$ cat config.mk
export PLATFORM = ihp-sg13g2
export DESIGN_NAME = median5_window_feeder
export DESIGN_NICKNAME = d
export VERILOG_FILES = /design/src/rtl/median5_pkg.sv /design/src/rtl/median5_tap_shift.sv /design/src/rtl/median5_window_feeder.sv
export SDC_FILE = /design/constraint.sdc
export NUM_CORES = 1
export LEC_CHECK = 0
export BUFFER_PORTS_ARGS = -buffer_cell sg13g2_buf_2
export CAP_MARGIN = 10
export CELL_PAD_IN_SITES_DETAIL_PLACEMENT = 1
export CELL_PAD_IN_SITES_GLOBAL_PLACEMENT = 1
export CORE_MARGIN = 30
export CORE_UTILIZATION = 30
export DETAILED_ROUTE_END_ITERATION = 10
export GPL_TIMING_DRIVEN = 1
export PLACE_DENSITY = 0.57
export REMOVE_ABC_BUFFERS = 1
export SLEW_MARGIN = 20
export SYNTH_ARGS = -nofsm -noshare
export SYNTH_HDL_FRONTEND = slang
export SYNTH_HIERARCHICAL = 1
export SYNTH_SLANG_ARGS = --single-unit
$ cat constraint.sdc
create_clock -name clk -period 4.7 [get_ports clk]
set_clock_uncertainty 0.2 [all_clocks]
set_input_delay 1.175 -clock clk [delete_from_list [all_inputs] [get_ports clk]]
set_output_delay 1.175 -clock clk [all_outputs]
set_load 0.01 [all_outputs]
$ cat src/rtl/median5_pkg.sv
// ---------------------------------------------------------------------------
// median5_pkg
// Constants and types shared by the median-5 window feeder and its tap
// shift register.
//   DW        : sample width, must match the downstream median selector
//   WIN       : window length (fixed at 5)
//   state_t   : line framing states of the feeder
//   tap_op_t  : control word for the tap shift register
//   FILL_FULL : fill count at which the window is fully populated
//   FLUSH_LEN : number of trailing padded windows for lines of 2+ samples
// ---------------------------------------------------------------------------
package median5_pkg;

   localparam int DW  = 8;
   localparam int WIN = 5;

   typedef enum logic [1:0] {
      IDLE  = 2'd0,
      RUN   = 2'd1,
      FLUSH = 2'd2
   } state_t;

   typedef enum logic [1:0] {
      TAP_HOLD  = 2'd0,
      TAP_SHIFT = 2'd1,
      TAP_LOAD  = 2'd2
   } tap_op_t;

   localparam logic [1:0] FILL_FULL = 2'd3;
   localparam logic [1:0] FLUSH_LEN = 2'd2;

   // Count of samples seen in the current line, saturating once the
   // window has enough real samples to be centred.
   function automatic logic [1:0] fill_step(input logic [1:0] cnt);
      if (cnt >= FILL_FULL) begin
         return FILL_FULL;
      end
      return cnt + 2'd1;
   endfunction

endpackage

$ cat src/rtl/median5_tap_shift.sv
// ---------------------------------------------------------------------------
// median5_tap_shift
// Five-tap sample shift register feeding the median selector window.
// Ports:
//   clk, ngreset : clock and asynchronous active-low reset (taps clear to 0)
//   op           : TAP_HOLD keeps all taps, TAP_SHIFT moves every tap one
//                  place older and puts din in w0, TAP_LOAD copies din into
//                  all five taps (edge replication at the start of a line)
//   din          : sample entering the newest tap
//   w0..w4       : taps, w0 newest, w4 oldest
// ---------------------------------------------------------------------------
module median5_tap_shift
   import median5_pkg::*;
#(
   parameter int W = median5_pkg::DW
) (
   input  logic         clk,
   input  logic         ngreset,
   input  tap_op_t      op,
   input  logic [W-1:0] din,
   output logic [W-1:0] w0,
   output logic [W-1:0] w1,
   output logic [W-1:0] w2,
   output logic [W-1:0] w3,
   output logic [W-1:0] w4
);

   // Tap storage. Loading all taps at once is what gives the line its
   // replicated left edge; replicating on the right edge is done by the
   // feeder simply shifting w0 back into itself.
   always_ff @(posedge clk or negedge ngreset) begin
      if (!ngreset) begin
         w0 <= '0;
         w1 <= '0;
         w2 <= '0;
         w3 <= '0;
         w4 <= '0;
      end else begin
         case (op)
            TAP_LOAD: begin
               w0 <= din;
               w1 <= din;
               w2 <= din;
               w3 <= din;
               w4 <= din;
            end
            TAP_SHIFT: begin
               w4 <= w3;
               w3 <= w2;
               w2 <= w1;
               w1 <= w0;
               w0 <= din;
            end
            default: begin
            end
         endcase
      end
   end

endmodule

$ cat src/rtl/median5_window_feeder.sv
// ---------------------------------------------------------------------------
// median5_window_feeder
// Turns a line-framed serial sample stream into a sliding, centred 5-tap
// window for the median selector. Line edges are padded by replicating the
// first and last samples, so every input sample yields exactly one window.
// Ports:
//   clk, ngreset     : clock and asynchronous active-low reset
//   in_valid/in_data : input sample, accepted when in_valid && in_ready
//   in_sof / in_eol  : first / last sample of a line (may coincide)
//   in_ready         : low while trailing padded windows are flushed
//   data0..data4     : window taps, data0 newest, data2 centre, data4 oldest
//   win_valid        : taps hold a valid centred window this cycle
//   win_eol          : with win_valid, last window of the line
//   line_err         : one-cycle pulse for a sample without a line start,
//                      or a new line start before the previous line ended
// ---------------------------------------------------------------------------
module median5_window_feeder
   import median5_pkg::*;
#(
   parameter int DW = median5_pkg::DW
) (
   input  logic          clk,
   input  logic          ngreset,
   input  logic          in_valid,
   input  logic [DW-1:0] in_data,
   input  logic          in_sof,
   input  logic          in_eol,
   output logic          in_ready,
   output logic [DW-1:0] data0,
   output logic [DW-1:0] data1,
   output logic [DW-1:0] data2,
   output logic [DW-1:0] data3,
   output logic [DW-1:0] data4,
   output logic          win_valid,
   output logic          win_eol,
   output logic          line_err
);

   state_t        state;
   state_t        state_nxt;
   logic [1:0]    fill_cnt;
   logic [1:0]    fill_nxt;
   logic [1:0]    fill_after;
   logic [1:0]    flush_cnt;
   logic [1:0]    flush_nxt;
   logic          valid_nxt;
   logic          eol_nxt;
   logic          err_nxt;
   logic          start;
   logic          accept;
   tap_op_t       tap_op;
   logic [DW-1:0] tap_din;

   // The source is only stalled while the padded trailing windows are
   // produced, so the ready is a pure decode of the registered state.
   assign in_ready = (state != FLUSH);
   assign accept   = in_valid && in_ready;

   // Window storage; the FSM below decides each cycle whether it loads,
   // shifts or holds.
   median5_tap_shift #(
      .W (DW)
   ) u_taps (
      .clk     (clk),
      .ngreset (ngreset),
      .op      (tap_op),
      .din     (tap_din),
      .w0      (data0),
      .w1      (data1),
      .w2      (data2),
      .w3      (data3),
      .w4      (data4)
   );

   // Next-state and output decode. A line start (from IDLE, or a restart
   // in the middle of a line) fills all taps with the first sample so the
   // left edge is already padded. Inside a line the window only becomes
   // valid once three real samples have been taken, because only then is
   // the centre tap a real sample with two newer neighbours. On the end of
   // line, FLUSH shifts the last sample back into w0 to pad the right edge:
   // two extra windows normally, one when the line held a single sample.
   always_comb begin
      state_nxt  = state;
      fill_nxt   = fill_cnt;
      flush_nxt  = flush_cnt;
      valid_nxt  = 1'b0;
      eol_nxt    = 1'b0;
      err_nxt    = 1'b0;
      start      = 1'b0;
      tap_op     = TAP_HOLD;
      tap_din    = in_data;
      fill_after = fill_step(fill_cnt);

      case (state)
         IDLE: begin
            if (accept) begin
               if (in_sof) begin
                  start = 1'b1;
               end else begin
                  err_nxt = 1'b1;
               end
            end
         end

         RUN: begin
            if (accept) begin
               if (in_sof) begin
                  err_nxt = 1'b1;
                  start   = 1'b1;
               end else begin
                  tap_op    = TAP_SHIFT;
                  fill_nxt  = fill_after;
                  valid_nxt = (fill_after == FILL_FULL);
                  if (in_eol) begin
                     state_nxt = FLUSH;
                     flush_nxt = (fill_after >= 2'd2) ? FLUSH_LEN : 2'd1;
                  end
               end
            end
         end

         FLUSH: begin
            tap_op    = TAP_SHIFT;
            tap_din   = data0;
            valid_nxt = 1'b1;
            flush_nxt = flush_cnt - 2'd1;
            if (flush_cnt <= 2'd1) begin
               eol_nxt   = 1'b1;
               state_nxt = IDLE;
               fill_nxt  = 2'd0;
               flush_nxt = 2'd0;
            end
         end

         default: begin
            state_nxt = IDLE;
            fill_nxt  = 2'd0;
            flush_nxt = 2'd0;
         end
      endcase

      if (start) begin
         tap_op   = TAP_LOAD;
         fill_nxt = 2'd1;
         if (in_eol) begin
            state_nxt = FLUSH;
            flush_nxt = 2'd1;
         end else begin
            state_nxt = RUN;
         end
      end
   end

   // State, counters and the registered window flags. Reset drops any
   // partially built window immediately.
   always_ff @(posedge clk or negedge ngreset) begin
      if (!ngreset) begin
         state     <= IDLE;
         fill_cnt  <= 2'd0;
         flush_cnt <= 2'd0;
         win_valid <= 1'b0;
         win_eol   <= 1'b0;
         line_err  <= 1'b0;
      end else begin
         state     <= state_nxt;
         fill_cnt  <= fill_nxt;
         flush_cnt <= flush_nxt;
         win_valid <= valid_nxt;
         win_eol   <= eol_nxt;
         line_err  <= err_nxt;
      end
   end

endmodule
$ cat ihp-sg13g2_excerpts/config.mk
# From ihp-sg13g2/config.mk (excerpt)
# The design's config.mk overrides what is set with ?=.
export DONT_USE_CELLS += \
sg13g2_lgcp_1 \
sg13g2_sighold \
sg13g2_slgcp_1 \
sg13g2_dfrbp_2
export IO_PLACER_V ?= Metal2
export IO_PLACER_H ?= Metal3
export CORE_MARGIN ?= 17.5
export PLACE_DENSITY ?= 0.65
export MIN_ROUTING_LAYER    ?= Metal2
export MAX_ROUTING_LAYER    ?= Metal5
$ cat ihp-sg13g2_excerpts/tech.lef
# From ihp-sg13g2/lef/sg13g2_tech.lef (excerpt)
LAYER Metal2
  TYPE ROUTING ;
  DIRECTION VERTICAL ;
  PITCH 0.48 ;
  WIDTH 0.20 ;
END Metal2
LAYER Metal3
  TYPE ROUTING ;
  DIRECTION HORIZONTAL ;
  PITCH 0.42 ;
  WIDTH 0.20 ;
END Metal3
LAYER Metal4
  TYPE ROUTING ;
  DIRECTION VERTICAL ;
  PITCH 0.48 ;
  WIDTH 0.20 ;
END Metal4
LAYER Metal5
  TYPE ROUTING ;
  DIRECTION HORIZONTAL ;
  PITCH 0.42 ;
  WIDTH 0.20 ;
END Metal5
# From ihp-sg13g2/lef/sg13g2_stdcell.lef (excerpt)
SITE CoreSite
  CLASS CORE ;
  SIZE 0.48 BY 3.78 ;
END CoreSite
$ cat ihp-sg13g2_excerpts/setRC.tcl
# From ihp-sg13g2/setRC.tcl (excerpt)
# kohm/um and pF/um, for estimates until the routed wires are extracted.
set_layer_rc -layer Metal2 -resistance 2.53519E-03 -capacitance 1.69121E-04
set_layer_rc -layer Metal3 -resistance 1.54329E-03 -capacitance 1.82832E-04
set_layer_rc -layer Metal4 -resistance 6.31424E-04 -capacitance 1.66454E-04
set_layer_rc -layer Metal5 -resistance 6.84051E-04 -capacitance 8.57431E-05
set_wire_rc -signal -resistance 2.07259E-03 -capacitance 1.73072E-04
set_wire_rc -clock -resistance 2.48603E-03 -capacitance 1.44812E-04
$ cat ihp-sg13g2_excerpts/cells.lib
/* An excerpt, not the whole library; the values are those that the flow read. It holds, for a
   selection of cell families, the type with the most total area after synthesis of run 1. It also
   covers part of the worst setup path after layout of run 1. Some of that path's arcs have their
   delay table, with only the index points near the path's slews and loads. Where several tables fit
   an arc's edges, the slowest sets its delay; tables that set no delay on this path are left out.
   Everything else is left out. */
/* ihp-sg13g2/lib/sg13g2_stdcell_typ_1p20V_25C.lib */
library (sg13g2_stdcell_typ_1p20V_25C) {
  delay_model : table_lookup;
  capacitive_load_unit (1,pf);
  leakage_power_unit : "1pW";
  time_unit : "1ns";
  voltage_unit : "1V";
  input_threshold_pct_fall : 50;
  input_threshold_pct_rise : 50;
  nom_temperature : 25;
  nom_voltage : 1.2;
  output_threshold_pct_fall : 50;
  output_threshold_pct_rise : 50;
  slew_lower_threshold_pct_fall : 20;
  slew_lower_threshold_pct_rise : 20;
  slew_upper_threshold_pct_fall : 80;
  slew_upper_threshold_pct_rise : 80;
  operating_conditions (sg13g2_stdcell_typ_1p20V_25C) {
    process : 1;
    temperature : 25;
    voltage : 1.2;
  }
  lu_table_template (TIMING_DELAY_7x7ds1) {
    variable_1 : input_net_transition;
    variable_2 : total_output_net_capacitance;
  }
  cell (sg13g2_a21oi_1) {
    area : 9.072;
    cell_leakage_power : 114.477;
    pin (Y) {
      direction : "output";
      function : "!((A1*A2)+B1)";
      max_capacitance : 0.3;
    }
    pin (A1) {
      direction : "input";
      capacitance : 0.00301392;
    }
    pin (A2) {
      direction : "input";
      capacitance : 0.00304949;
    }
    pin (B1) {
      direction : "input";
      capacitance : 0.00287829;
    }
  }
  cell (sg13g2_and2_1) {
    area : 9.072;
    pin (X) {
      direction : "output";
      function : "(A*B)";
      max_capacitance : 0.3;
      timing () {
        related_pin : "B";
        timing_sense : positive_unate;
        timing_type : combinational;
        cell_rise (TIMING_DELAY_7x7ds1) {
          index_1 ("0.0186, 0.0966");
          index_2 ("0.001, 0.0234, 0.039");
          values ( \
            "0.0708644, 0.139707, 0.183297", \
            "0.101782, 0.171414, 0.21506" \
          );
        }
      }
    }
    pin (A) {
      direction : "input";
      capacitance : 0.00254256;
    }
    pin (B) {
      direction : "input";
      capacitance : 0.00253612;
    }
  }
  cell (sg13g2_buf_1) {
    area : 7.2576;
    pin (X) {
      direction : "output";
      function : "A";
      max_capacitance : 0.3;
      timing () {
        related_pin : "A";
        timing_sense : positive_unate;
        timing_type : combinational;
        cell_rise (TIMING_DELAY_7x7ds1) {
          index_1 ("0.0966, 0.174, 0.3294");
          index_2 ("0.0234, 0.039, 0.0648");
          values ( \
            "0.149228, 0.192875, 0.26469", \
            "0.170779, 0.214343, 0.286279", \
            "0.202704, 0.246186, 0.317797" \
          );
        }
      }
    }
    pin (A) {
      direction : "input";
      capacitance : 0.00226339;
    }
  }
  cell (sg13g2_buf_2) {
    area : 9.072;
    pin (X) {
      direction : "output";
      function : "A";
      max_capacitance : 0.6;
      timing () {
        related_pin : "A";
        timing_sense : positive_unate;
        timing_type : combinational;
        cell_rise (TIMING_DELAY_7x7ds1) {
          index_1 ("0.0186, 0.0966");
          index_2 ("0.001, 0.0468, 0.078");
          values ( \
            "0.0560683, 0.126202, 0.169967", \
            "0.0935084, 0.164723, 0.20844" \
          );
        }
      }
    }
    pin (A) {
      direction : "input";
      capacitance : 0.00261926;
    }
  }
  cell (sg13g2_buf_8) {
    area : 23.5872;
    cell_leakage_power : 692.69;
    pin (X) {
      direction : "output";
      function : "A";
      max_capacitance : 2.4;
    }
    pin (A) {
      direction : "input";
      capacitance : 0.00856578;
    }
  }
  cell (sg13g2_dfrbpq_1) {
    area : 48.9888;
    cell_leakage_power : 510.516;
    pin (Q) {
      direction : "output";
      function : "IQ";
      max_capacitance : 0.3;
    }
    pin (CLK) {
      direction : "input";
      capacitance : 0.00276968;
    }
    pin (D) {
      direction : "input";
      capacitance : 0.00141962;
    }
    pin (RESET_B) {
      direction : "input";
      capacitance : 0.00508666;
    }
    ff (IQ,IQN) {
      clear : "RESET_B'";
      clocked_on : "CLK";
      next_state : "D";
    }
  }
  cell (sg13g2_mux2_1) {
    area : 18.144;
    cell_leakage_power : 246.339;
    pin (X) {
      direction : "output";
      function : "(!S*A0)+(S*A1)";
      max_capacitance : 0.3;
      timing () {
        related_pin : "A1";
        timing_sense : positive_unate;
        timing_type : combinational;
        cell_fall (TIMING_DELAY_7x7ds1) {
          index_1 ("0.0186, 0.0966");
          index_2 ("0.001, 0.0234");
          values ( \
            "0.0969935, 0.171768", \
            "0.128675, 0.204437" \
          );
        }
      }
      timing () {
        related_pin : "S";
        timing_sense : negative_unate;
        timing_type : combinational;
        when : "(A0 * !A1)";
        cell_fall (TIMING_DELAY_7x7ds1) {
          index_1 ("0.174, 0.3294, 0.6408");
          index_2 ("0.001, 0.0234");
          values ( \
            "0.193266, 0.259153", \
            "0.223782, 0.289763", \
            "0.268417, 0.334422" \
          );
        }
      }
    }
    pin (A0) {
      direction : "input";
      capacitance : 0.00278055;
    }
    pin (A1) {
      direction : "input";
      capacitance : 0.00288461;
    }
    pin (S) {
      direction : "input";
      capacitance : 0.00505031;
    }
  }
  cell (sg13g2_nor2b_1) {
    area : 9.072;
    pin (Y) {
      direction : "output";
      function : "!(A+!B_N)";
      max_capacitance : 0.3;
      timing () {
        related_pin : "B_N";
        timing_sense : positive_unate;
        timing_type : combinational;
        cell_rise (TIMING_DELAY_7x7ds1) {
          index_1 ("0.0186, 0.0966");
          index_2 ("0.001, 0.0234");
          values ( \
            "0.0718906, 0.203199", \
            "0.105429, 0.236985" \
          );
        }
      }
    }
    pin (A) {
      direction : "input";
      capacitance : 0.00292348;
    }
    pin (B_N) {
      direction : "input";
      capacitance : 0.00226593;
    }
  }
}
==> Yosys cells after proc, flatten, opt, wreduce, memory -nomap -nowiden <==
Cells that the tools add are included.
{ "totals": {"output_inout_bits": 44, "input_bits": 13, "latch_bits": 0, "word_cells": 76, "memories": 0, "ram_bits": 0, "rom_bits": 0, "register_bits": 49} }
{ "classes": {"eq_ne": 11, "bitwise": 0, "shifts": 0, "add_sub_neg": 2, "multipliers": 0, "n_reduce_logical": 7, "mux": 42, "n_lt_le_gt_ge": 3, "n_div": 0} }
{ "op_table": {"columns": ["cell", "n"], "rows": [
  ["$pmux W8 S2", 4],
  ["$mux W2", 19],
  ["$pmux W2 S3", 3],
  ["$mux W1", 12],
  ["$ne A3 B3 Y1 const B", 4],
  ["$mux W8", 1],
  ["$eq A2 B2 Y1 const B", 3],
  ["$pmux W1 S2", 3],
  ["$reduce_and A5 Y1", 1],
  ["$eq A2 B1 Y1 const B", 2],
  ["$ge A2 B2 Y1 const B", 2],
  ["$ne A2 B2 Y1 const B", 2],
  ["$reduce_and A4 Y1", 1],
  ["$reduce_or A2 Y1", 2],
  ["$add A2 B1 Y2 const B", 1],
  ["$le A2 B1 Y1 const B", 1],
  ["$logic_not A2 Y1", 1],
  ["$reduce_bool A2 Y1", 1],
  ["$sub A2 B1 Y2 const B", 1],
  ["$logic_and A1 B1 Y1", 1]
]} }

==> Logic depth before layout (Yosys ltp) <==
Gate-level depths: netlist of run 1.
{ "logic_depth": {"depth_word": 11, "ltp_mapped": 7, "ltp_nobuf": 5} }

==> Hierarchy <==
The synthesis of run 1 kept the hierarchy.
{ "modules_own_cells": {"columns": ["mod", "cells_per_inst", "seq_area_each_um2", "area_each_um2", "instances"], "rows": [
  ["median5_tap_shift", 156, 1959.6, 3969.9, 1],
  ["median5_window_feeder", 68, 440.9, 1095.8, 1]
]} }

==> Worst setup path after synthesis of run 1 <==
OpenSTA, ideal clock, no wires.
{ "synth_path": {"path_type": "in2reg", "from": "in in_valid", "to": "reg u_taps.w0[0]", "cell_stages": 6, "t_arrival_ns": 2.056, "required_time_ns": 4.378, "slack_ns": 2.322, "n_path_buf": 1, "path_cell_list": "nor2b_1 > nand2_1 > nand2_1 > buf_8 > xnor2_1 > mux2_1"} }
{ "synth_between": {"elab_chain_cells": 6, "word_cells_on_any_way": 9, "cone_classes": "eq/ne: 2; mux: 5; reduce/logical: 2"} }
{ "synth_rtl": {"columns": ["item", "line_no", "rtl"], "rows": [
  ["from (decl)", "median5_window_feeder.sv:24", "input logic in_valid,"],
  ["$logic_and A1 B1 Y1 *", "median5_window_feeder.sv:57", "assign accept = in_valid && in_ready;"],
  ["$mux W1 (on tied branches)", "median5_window_feeder.sv:106, median5_window_feeder.sv:96", null],
  ["$pmux W1 S2 / $mux W1 (equally long branches)", null, null],
  ["$mux W2 *", "median5_window_feeder.sv:142", "if (start) begin"],
  ["via tap_op[0]", "median5_window_feeder.sv:51", "tap_op_t tap_op;"],
  ["$eq A2 B2 Y1 / $eq A2 B1 Y1 (equally long branches)", "median5_tap_shift.sv:39", "case (op)"],
  ["$reduce_or A2 Y1 (no line) *", null, null],
  ["to (signal assigned)", "median5_tap_shift.sv:41", "w0 <= din;"],
  ["to (signal assigned)", "median5_tap_shift.sv:52", "w0 <= din;"],
  ["to (decl)", "median5_tap_shift.sv:21", "output logic [W-1:0] w0,"]
]} }
Mark *: on every way through the listed nets, which the timed path passes. The rest lies on a longest branch.
A chain may end at the register's enable or synchronous reset.

==> Worst setup path in the final report of run 1 <==
{ "layout_path": {"from": "in in_valid", "to": "reg u_taps.w4[7]"} }
{ "layout_between": {"elab_chain_cells": 6, "word_cells_on_any_way": 10, "cone_classes": "eq/ne: 2; mux: 6; reduce/logical: 2"} }
{ "layout_rtl": {"columns": ["item", "line_no", "rtl"], "rows": [
  ["$logic_and A1 B1 Y1 *", "median5_window_feeder.sv:57", null],
  ["$mux W1 *", "median5_window_feeder.sv:96", "if (accept) begin"],
  ["$mux W1 *", null, null],
  ["via start", "median5_window_feeder.sv:49", "logic start;"],
  ["$mux W2 *", "median5_window_feeder.sv:142", null],
  ["$eq A2 B1 Y1 / $eq A2 B2 Y1 (equally long branches)", "median5_tap_shift.sv:39", null],
  ["$pmux W8 S2 / $reduce_bool A2 Y1 (equally long branches)", null, null],
  ["to (signal assigned)", "median5_tap_shift.sv:45", "w4 <= din;"],
  ["to (signal assigned)", "median5_tap_shift.sv:48", "w4 <= w3;"],
  ["to (decl)", "median5_tap_shift.sv:25", "output logic [W-1:0] w4"]
]} }
Marks and branches as above.

==> The excerpt's cells in the synthesized netlist of run 1 <==
{ "synth_cells_by_type": {"columns": ["lib_cell", "n", "area_um2"], "rows": [
  ["dfrbpq_1", 49, 2400.5],
  ["mux2_1", 112, 2032.1],
  ["a21oi_1", 9, 81.6],
  ["buf_8", 3, 70.8],
  ["buf_2", 7, 63.5],
  ["and2_1", 3, 27.2],
  ["nor2b_1", 3, 27.2],
  ["buf_1", 3, 21.8],
  ["types not in the excerpt (17)", 35, 341.0],
  ["total", 224, 5065.7]
]} }

==> Worst setup path after layout of run 1, arc by arc <==
With extracted wires. A load is pins plus wire; the timer also models wire resistance, so a delay can differ from the table's value at that load.
{ "layout_path_start": {"path_type": "in2reg", "input_arrival_ns": 1.1750} }
{ "layout_path_arcs": {"columns": ["lib_cell", "pins", "edge_in_out", "wire_delay_in_ns", "input_transition_ns", "load_cap_pF", "cell_delay_ns", "t_out_ns"], "rows": [
  ["buf_2", "A -> X", "rise -> rise", 0.0001, 0.0001, 0.0277, 0.0877, 1.2627],
  ["nor2b_1", "B_N -> Y", "rise -> rise", 0.0006, 0.0654, 0.0077, 0.1312, 1.3945],
  ["and2_1", "B -> X", "rise -> rise", 0.0001, 0.0953, 0.0319, 0.1944, 1.5890],
  ["buf_1", "A -> X", "rise -> rise", 0.0005, 0.1369, 0.0266, 0.1692, 1.7587],
  ["buf_1", "A -> X", "rise -> rise", 0.0003, 0.1151, 0.0291, 0.1702, 1.9292],
  ["buf_1", "A -> X", "rise -> rise", 0.0003, 0.1248, 0.0482, 0.2261, 2.1556],
  ["buf_1", "A -> X", "rise -> rise", 0.0007, 0.2013, 0.0477, 0.2438, 2.4000],
  ["mux2_1", "S -> X", "rise -> fall", 0.0003, 0.1993, 0.0050, 0.2099, 2.6103],
  ["mux2_1", "A1 -> X", "fall -> fall", 0.0000, 0.0404, 0.0036, 0.1147, 2.7250]
]} }
{ "layout_path_end": {"t_arrival_ns": 2.7250, "required_time_ns": 4.6185, "slack_ns": 1.8935} }

==> results of run 1 <==
cell families after synthesis:
logic type	count (synthesis)
multiplexers	112
XOR/XNOR	1
AO/OA/AOI/OAI	17
buffers and inverters	16
flip-flops	49
AND/OR/NAND/NOR	29
power by group through the flow:
stage / sequential, mW / clock [mW] / combinational (mW)
after floorplan: 0.922 / 0 / 0.306
after global placement: 0.923 / 0 / 0.515
after detailed placement: 0.927 / 0 / 0.524
after CTS: 0.921 / 0.180 / 0.527
after global routing: 0.938 / 0.196 / 0.564
final: 0.913 / 0.172 / 0.509
Yosys cell counts, types with 2 or more instances:
master and number:
mux2_1 112, dfrbpq_1 49, a21oi_1 9, buf_2 7, nand2_1 5, nand2b_1 5
o21ai_1 4, and2_1 3, buf_1 3, buf_8 3, nor2_1 3, nor2b_1 3
a22oi_1 2, inv_1 2, nand3b_1 2, nor3_1 2, or2_1 2
worst min path at each step:
stage,endpoint,cells past startpoint,slack (ps),from
after floorplan,win_eol,1,70,flush_cnt[1]
after global placement,win_eol,1,100,flush_cnt[1]
after detailed placement,win_eol,1,110,flush_cnt[1]
after CTS,win_eol,1,120,flush_cnt[1]
after global routing,win_eol,1,140,flush_cnt[1]
final,win_eol,1,110,flush_cnt[1]
per-stage QoR:
step | util [%] | power [mW] | instances
floorplan | - | 1.23 | 210
global placement | 33.5 | 1.44 | 290
detailed placement | 33.5 | 1.45 | 290
CTS | 34.5 | 1.63 | 306
global route | 34.5 | 1.70 | 306
finish | 34.5 | 1.59 | 306
layer usage:
metal	part of all wire, %	vias to the layer above	track usage [%]
Metal1	-	1013	-
Metal2	54	843	9.42
Metal5	0	-	0
Metal4	0.24	0	0
Metal3	46	3	6.74
state kept, by name (all words and copies together), names as in the netlist, 2 cells and up:
name / cells
u_taps/w0: 8
u_taps/w2: 8
state: 2
flush_cnt: 2
u_taps/w4: 8
fill_cnt: 2
u_taps/w1: 8
u_taps/w3: 8
layout by cell type (no fill, tap or decap), types with 3 or more instances in the layout:
master	count
mux2_1	112
buf_2	56
dfrbpq_1	49
buf_1	24
a21oi_1	9
inv_1	9
buf_4	9
nand2_1	5
nand2b_1	5
o21ai_1	4
nor2b_1	3
and2_1	3
nor2_1	3
critical path, delay by kind of cell:
family	cells	cell delay (ps)
buffers and inverters	5	900
and+or+nand+nor	2	320
muxes	2	320
cell type report:
class                           count  area [um2]
Multi-Input combinational cell    159        2480
Inverter                            2        10.9
Clock inverter                      7        38.1
Fill cell                        1149       10900
Sequential cell                    49        2400
Timing Repair Buffer               80         682
Clock buffer                        9         131
==> reports/qor.csv, run 1 <==
metric,value,unit
share of layout cells above drive strength 1,21.9,%
Period minus WS final,2810,ps
largest net degree at the start of global routing,9,
reg2reg end,u_taps/w4[7],
Clock power frac,10.8,%
Metal3 WL,4.75,mm
total number of yosys warnings,4,
Initial DRC Count,57,
TritonCTS clock tree,built,
Setup TNS Final,0,ps
Die Y,190,um
Sequential Power Share,57.3,%
crit start category,primary input,
CTS root buffer,buf_4,
max-fanout violation count,0,
Sink Count,49,
Mapped Cells,224,
DRC Markers,0,
final WL,10.4,mm
post-route design area,0.00575,mm2
Max Fclk,0.356,GHz
initial antenna violation count,0,
Port Buffers,56,
area share of the largest cell type after synthesis,47.4,%
GRT Overall Usage,3.97,%
Worst Setup Path Type,primary input to register,
vias per inst,6.08,
Vias,1859,
post-synthesis mux area share,40.1,%
Hold Crit Class,register to register,
register area share after synthesis,47.4,%
Post-DP HPWL,7.99,mm
CP max stage delay,240,ps
final setup fails,0,
hold buffers post-CTS,0,
number of global-route vias before repair,2135,
DRT antenna net count,0,
width of the die,190,um
Synth Register Bits,49,
switching share of power,25.1,%
max_cap viols,0,
Hold WS,112,ps
Peak supply drop,2.43,mV
critical path required time,4620,ps
Starting Density,30.4,%
boundary pin count,57,
Tap Cells,0,
Most used DFF post-synth,dfrbpq_1,
net switching power,0.400,mW
Post-CTS Setup Bufs,0,
FP Rows,34,
Bufs on Longest Clock Path,2,
Critical Path Start,in_valid,
simple-gate share of the synthesized area,5.34,%
Synth area leaders,"dfrbpq_1 (47%), mux2_1 (40%), a21oi_1 (1.6%)",
RR Startpoint,state[1],
DP Worst Slack,1650,ps
Post-Syn Area per Cell,22.6,um2
worst-path fanout max,8,
CP most frequent cell,buf_1,
largest family of logic cells by synthesized area,multiplexers,
final period utilization,59.7,%
reg2reg setup slack,2690,ps
diode count,0,
drt pass-1 iters,4,
core area,0.0167,mm2
Placer Congestion,0.512,
WL Metal2,5.62,mm
Pins Over Slew Limit,0,
cell area after synthesis,0.00507,mm2
clock slew at reported path FFs,50,ps
Metal4 WL post-DR,25,um
part of the power in combinational logic,31.9,%
worst skew pair latency,230,ps
Leak,690,nW
htree depth,3,
Synth-to-Final Area Change,13.4,%
crit path capture,u_taps/w4[7],
Pwr per Cell Area,277,mW/mm2
R2R depth,8,
status,completed,
final setup margin,1890,ps
Synth area leader,dfrbpq_1,
"Cell Area, Placed",0.00558,mm2
GRT Residual Overflow,0,
routed length per instance,34.0,um
Crit. End Element,register,
Pint,1.19,mW
TritonCTS buffer count,9,
xor and xnor area share after synthesis,0.287,%
Fin. Hold Viols,0,
Crit-path slowest cell,buf_1,
Slew @ Worst Pin,556,ps
crit path DAT,2730,ps
first-pass GRT wire length,15.9,mm
Rel. slew slack,77.8,%
CP Cell Sequence,buf_2 > nor2b_1 > and2_1 > buf_1 > buf_1 > buf_1 > buf_1 > mux2_1 > mux2_1,
compound-gate portion of the synthesized area,3.29,%
cts repair resizes,0,
RSZ-0062 raised after global routing,no,
NumNets Final,314,
DIE AREA,0.0361,mm2
synth unique cells,25,
Note: power is estimated with default switching activity, not from simulation.
==> run 2, diff against run 1 <==
clock period = 2.8 ns   (was 4.7 ns; I/O delays follow)
==> run 2 against run 1 <==
  * Clock-buffer cell count stayed put
  * Non-clock buffer count is the same
  * Critical endpoint is now u_taps/w1[5]
  * Largest cell class unchanged
  * Utilization did not move
  * Sequential cell count unchanged
==> reports/qor.csv, run 2 (synthesis gave the netlist of run 1 again) <==
metric,value,unit,change
largest net degree at the start of global routing,9,,unchanged
core area,0.0167,mm2,unchanged
status,completed,,unchanged
final setup fails,0,,unchanged
share of layout cells above drive strength 1,21.9,%,unchanged
number of global-route vias before repair,2078,,was 2135
critical path required time,2720,ps,was 4620 ps
RSZ-0062 raised after global routing,no,,unchanged
Starting Density,30.4,%,unchanged
final WL,10.3,mm,was 10.4 mm
max-fanout violation count,0,,unchanged
Sink Count,49,,unchanged
DRT antenna net count,0,,unchanged
Hold Crit Class,register to register,,unchanged
worst-path fanout max,8,,unchanged
Period minus WS final,2010,ps,
Hold Crit Depth,1,,unchanged
CTS root buffer,buf_4,,unchanged
Pwr per Cell Area,465,mW/mm2,was 277 mW/mm2
GRT Residual Overflow,0,,unchanged
Rel. slew slack,79.8,%,was 77.8%
hold buffers post-CTS,0,,unchanged
DP Worst Slack,523,ps,was 1650 ps
Placer Congestion,0.519,,was 0.512
cts repair resizes,0,,unchanged
part of the power in combinational logic,31.7,%,was 31.9%
initial antenna violation count,0,,unchanged
htree depth,3,,unchanged
most frequent cells in the layout,"mux2_1 (112), buf_2 (56), dfrbpq_1 (49)",,unchanged
Tap Cells,0,,unchanged
NumNets Final,314,,unchanged
Peak supply drop,4.80,mV,was 2.43 mV
drt pass-1 iters,4,,unchanged
worst skew pair latency,240,ps,was 230 ps
Bufs on Longest Clock Path,2,,unchanged
Worst Setup Path Type,primary input to register,,unchanged
R2R depth,4,,was 8
final setup margin,789,ps,was 1890 ps
TritonCTS buffer count,9,,unchanged
Sequential Power Share,57.4,%,was 57.3%
Max Fclk,0.497,GHz,
switching share of power,25.1,%,about the same
diode count,0,,unchanged
Slew @ Worst Pin,506,ps,was 556 ps
Initial DRC Count,59,,was 57
Pins Over Slew Limit,0,,unchanged
Pint,2.00,mW,was 1.19 mW
crit path DAT,1930,ps,was 2730 ps
vias per inst,6.10,,was 6.08
Fin. Hold Viols,0,,unchanged
boundary pin count,57,,unchanged
Clock power frac,10.9,%,was 10.8%
"most common cell after layout, fill and taps aside",mux2_1,,unchanged
CP max stage delay,250,ps,was 240 ps
routed length per instance,33.6,um,was 34.0 um
FP Rows,34,,unchanged
width of the die,190,um,unchanged
CP Cell Sequence,buf_2 > nor2b_1 > and2_1 > buf_1 > buf_1 > mux2_1 > mux2_1,,was buf_2 > nor2b_1 > and2_1 > buf_1 > buf_1 > buf_1 > buf_1 > mux2_1 > mux2_1
DRC Markers,0,,unchanged
Post-CTS Setup Bufs,0,,unchanged
TritonCTS clock tree,built,,unchanged
Post-DP HPWL,8.02,mm,was 7.99 mm
Synth-to-Final Area Change,13.4,%,unchanged
first-pass GRT wire length,15.9,mm,about the same
GRT Overall Usage,3.95,%,was 3.97%
final period utilization,71.8,%,
Leak,687,nW,was 690 nW
net switching power,0.671,mW,was 0.400 mW
clock slew at reported path FFs,50,ps,about the same
Crit-path slowest cell,buf_1,,unchanged
Total Power,2.67,mW,was 1.59 mW
Die Y,190,um,unchanged
max_cap viols,0,,unchanged
DIE AREA,0.0361,mm2,unchanged
Port Buffers,56,,unchanged
Vias,1866,,was 1859
crit start category,primary input,,unchanged
Crit. End Element,register,,unchanged
-- run 2: worst max-delay path, delay by kind of cell --
kind	cells	cell delay [ps]
buffers and inverters	3	560
and+or+nand+nor	2	350
muxes	2	320
-- run 2: worst paths after layout --
check	startpoint	end	slack (ps)
max	in_valid	u_taps/w1[5]	790
min in group asynchronous	ngreset	u_taps/w4[5]	480
max reg2reg	state[1]	u_taps/w0[3]	1110
min	flush_cnt[1]	win_eol	130
max in group asynchronous	ngreset	u_taps/w0[4]	1380
min reg2reg	flush_cnt[1]	win_eol	130
-- run 2: cell type report --
class                      instances  area (um2)
fill                            1167       10900
inverter                           2        10.9
timing repair buffer              80         682
sequential                        49        2400
multi-input combinational        159        2480
clock inverter                     7        38.1
clock buffer                       9         131
-- run 2: power by group through the flow --
stage	clock network (mW)	registers [mW]	logic [mW]
after floorplan	0	1.55	0.513
after global placement	0	1.55	0.862
after detailed placement	0	1.56	0.872
after CTS	0.303	1.55	0.879
after global routing	0.331	1.58	0.939
final	0.293	1.53	0.847
-- run 2: metrics by stage --
| stage | util, % | hold WS [ps] | TNS (ps) | area, um2 | instances |
|---|---|---|---|---|---|
| 6_report | 34.5 | 129 | 0 | 5750 | 306 |
| 2_1_floorplan | - | 70.9 | -2690 | 4900 | 210 |
| 5_1_grt | 34.5 | 146 | 0 | 5750 | 306 |
| 3_3_place_gp | 33.5 | 111 | 0 | 5580 | 290 |
| 3_5_place_dp | 33.5 | 113 | 0 | 5580 | 290 |
| 4_1_cts | 34.5 | 128 | 0 | 5750 | 306 |
-- run 2: metal layers --
metal / vias up / routed length [um] / track usage, %
Metal4: 0 / 2 / 0
Metal2: 852 / 5580 / 9.54
Metal5: - / 0 / 0
Metal1: 1012 / - / -
Metal3: 2 / 4700 / 6.57
==> run 3, diff against run 2 <==
clock period = 1.85 ns   (was 2.8 ns; I/O delays follow)
==> run 3 against run 2 <==
  * Die area unchanged
  * Critical path depth unchanged
  * Via count up 0.86%
  * Final cell count up 4.2%
  * Register-to-register slack worse by 740 ps
  * Wire length up 1.3%
  * Power up 53%
  * Highest routed layer unchanged
==> reports/qor.csv, run 3 (synthesis gave the netlist of run 1 again) <==
metric,value,unit,change
Synth-to-Final Area Change,17.2,%,was 13.4%
crit start category,primary input,,unchanged
Sink Count,49,,unchanged
final period utilization,83.8,%,
Clock power frac,10.9,%,about the same
Worst Setup Path Type,primary input to register,,unchanged
most frequent cells in the layout,"mux2_1 (112), buf_2 (67), dfrbpq_1 (49)",,"was mux2_1 (112), buf_2 (56), dfrbpq_1 (49)"
Vias,1882,,was 1866
Period minus WS final,1550,ps,
CP most frequent cell,buf_2,,
number of global-route vias before repair,2132,,was 2078
vias per inst,5.90,,was 6.10
Max Fclk,0.645,GHz,
"Cell Area, Placed",0.00577,mm2,was 0.00558 mm2
final setup margin,301,ps,was 789 ps
hold buffers post-CTS,0,,unchanged
switching share of power,25.1,%,about the same
Initial DRC Count,73,,was 59
Pins Over Slew Limit,0,,unchanged
TritonCTS buffer count,9,,unchanged
DIE AREA,0.0361,mm2,unchanged
final setup fails,0,,unchanged
boundary pin count,57,,unchanged
Rel. slew slack,90.8,%,was 79.8%
Die Y,190,um,unchanged
DP Worst Slack,43.5,ps,was 523 ps
crit path DAT,1470,ps,was 1930 ps
critical path required time,1770,ps,was 2720 ps
max_cap viols,0,,unchanged
worst skew pair latency,230,ps,was 240 ps
share of layout cells above drive strength 1,26.6,%,was 21.9%
largest net degree at the start of global routing,9,,unchanged
post-route design area,0.00594,mm2,was 0.00575 mm2
Fin. Hold Viols,0,,unchanged
Leak,683,nW,was 687 nW
Post-DP HPWL,8.12,mm,was 8.02 mm
placed cells,303,,was 290
cts repair resizes,0,,unchanged
Tap Cells,0,,unchanged
DRT antenna net count,0,,unchanged
part of the power in combinational logic,32.4,%,was 31.7%
RSZ-0062 raised after global routing,no,,unchanged
htree depth,3,,unchanged
max-fanout violation count,0,,unchanged
Slew @ Worst Pin,230,ps,was 506 ps
Sequential Power Share,56.7,%,was 57.4%
drt pass-1 iters,4,,unchanged
routed length per instance,32.6,um,was 33.6 um
"most common cell after layout, fill and taps aside",mux2_1,,unchanged
GRT Residual Overflow,0,,unchanged
Pwr per Cell Area,688,mW/mm2,was 465 mW/mm2
TritonCTS clock tree,built,,unchanged
Post-CTS Setup Bufs,0,,unchanged
Peak supply drop,3.88,mV,was 4.80 mV
initial antenna violation count,0,,unchanged
CP max stage delay,190,ps,was 250 ps
net switching power,1.03,mW,was 0.671 mW
Port Buffers,56,,unchanged
worst-path fanout max,7,,was 8
clock slew at reported path FFs,50,ps,about the same
Fillers,1132,,was 1167
first-pass GRT wire length,15.7,mm,was 15.9 mm
Bufs on Longest Clock Path,2,,unchanged
Starting Density,30.4,%,unchanged
CP Cell Sequence,buf_2 > nor2b_1 > and2_1 > buf_2 > buf_2 > mux2_1 > mux2_1,,was buf_2 > nor2b_1 > and2_1 > buf_1 > buf_1 > mux2_1 > mux2_1
status,completed,,unchanged
core area,0.0167,mm2,unchanged
NumNets Final,327,,was 314
Crit-path slowest cell,and2_1,,was buf_1
final WL,10.4,mm,was 10.3 mm
Hold Crit Class,register to register,,unchanged
Non-Filler Instances,319,,was 306
GRT Overall Usage,3.95,%,about the same
width of the die,190,um,unchanged
Crit. End Element,register,,unchanged
Hold WS,142,ps,was 129 ps
CTS root buffer,buf_4,,unchanged
FP Rows,34,,unchanged
DRC Markers,0,,unchanged
diode count,0,,unchanged
Placer Congestion,0.514,,was 0.519
Pint,3.06,mW,was 2.00 mW
==> run 3: cell count changes in the layout (fill, tap and decap cells not counted) <==
cell,change
buf_4,+4
buf_1,-5
buf_2,+11
buf_8,+3
==> run 3: worst paths after layout <==
check | start | to | slack, ps | cells after the start
worst max-delay path | in_valid | u_taps/w2[5] | 300 | 7
min in group asynchronous | ngreset | u_taps/w3[3] | 290 | 1
max in group asynchronous | ngreset | u_taps/w2[7] | 800 | 3
worst max register to register | state[1] | u_taps/w3[6] | 370 | 5
worst min register to register | fill_cnt[0] | fill_cnt[0] | 140 | 2
worst min-delay path | fill_cnt[0] | fill_cnt[0] | 140 | 2
==> run 3: cell type report <==
cell class              instances  area [um2]  area share [%]
inverters                       2        10.9           0.183
clock buffers                   9         131            2.20
clock inverters                 7        38.1           0.642
repair buffers                 93         875            14.7
multi-input cells             159        2480            41.8
flip-flops and latches         49        2400            40.4
==> run 3: power groups by stage <==
stage	clock network, mW	registers (mW)	logic (mW)
CTS	0.472	2.33	1.37
global placement	0	2.34	1.35
detailed placement	0	2.35	1.36
floorplan	0	2.34	0.776
finish	0.446	2.32	1.32
global route	0.509	2.38	1.46
==> run 3: through the flow <==
| stage | util (%) | setup TNS, ps | total power, mW |
|---|---|---|---|
| 6_report | 35.7 | 0 | 4.08 |
| 5_1_grt | 35.7 | 0 | 4.35 |
| 4_1_cts | 35.7 | 0 | 4.17 |
| 3_5_place_dp | 34.6 | 0 | 3.71 |
| 3_3_place_gp | 34.6 | 0 | 3.68 |
| 2_1_floorplan | - | -25690 | 3.12 |
==> run 3: worst max-delay path: cells and delay by family <==
kind | cells | cell delay (ps)
buffers and inverters | 3 | 380
AND/OR/NAND/NOR | 2 | 320
multiplexers | 2 | 310
==> run 3: per-layer routing <==
| metal | wire length, um | vias up | global-route usage (%) |
|---|---|---|---|
| Metal1 | - | 1040 | - |
| Metal2 | 5430 | 840 | 9.21 |
| Metal3 | 4970 | 2 | 6.82 |
| Metal4 | 11 | 0 | 0 |
| Metal5 | 0 | - | 0 |
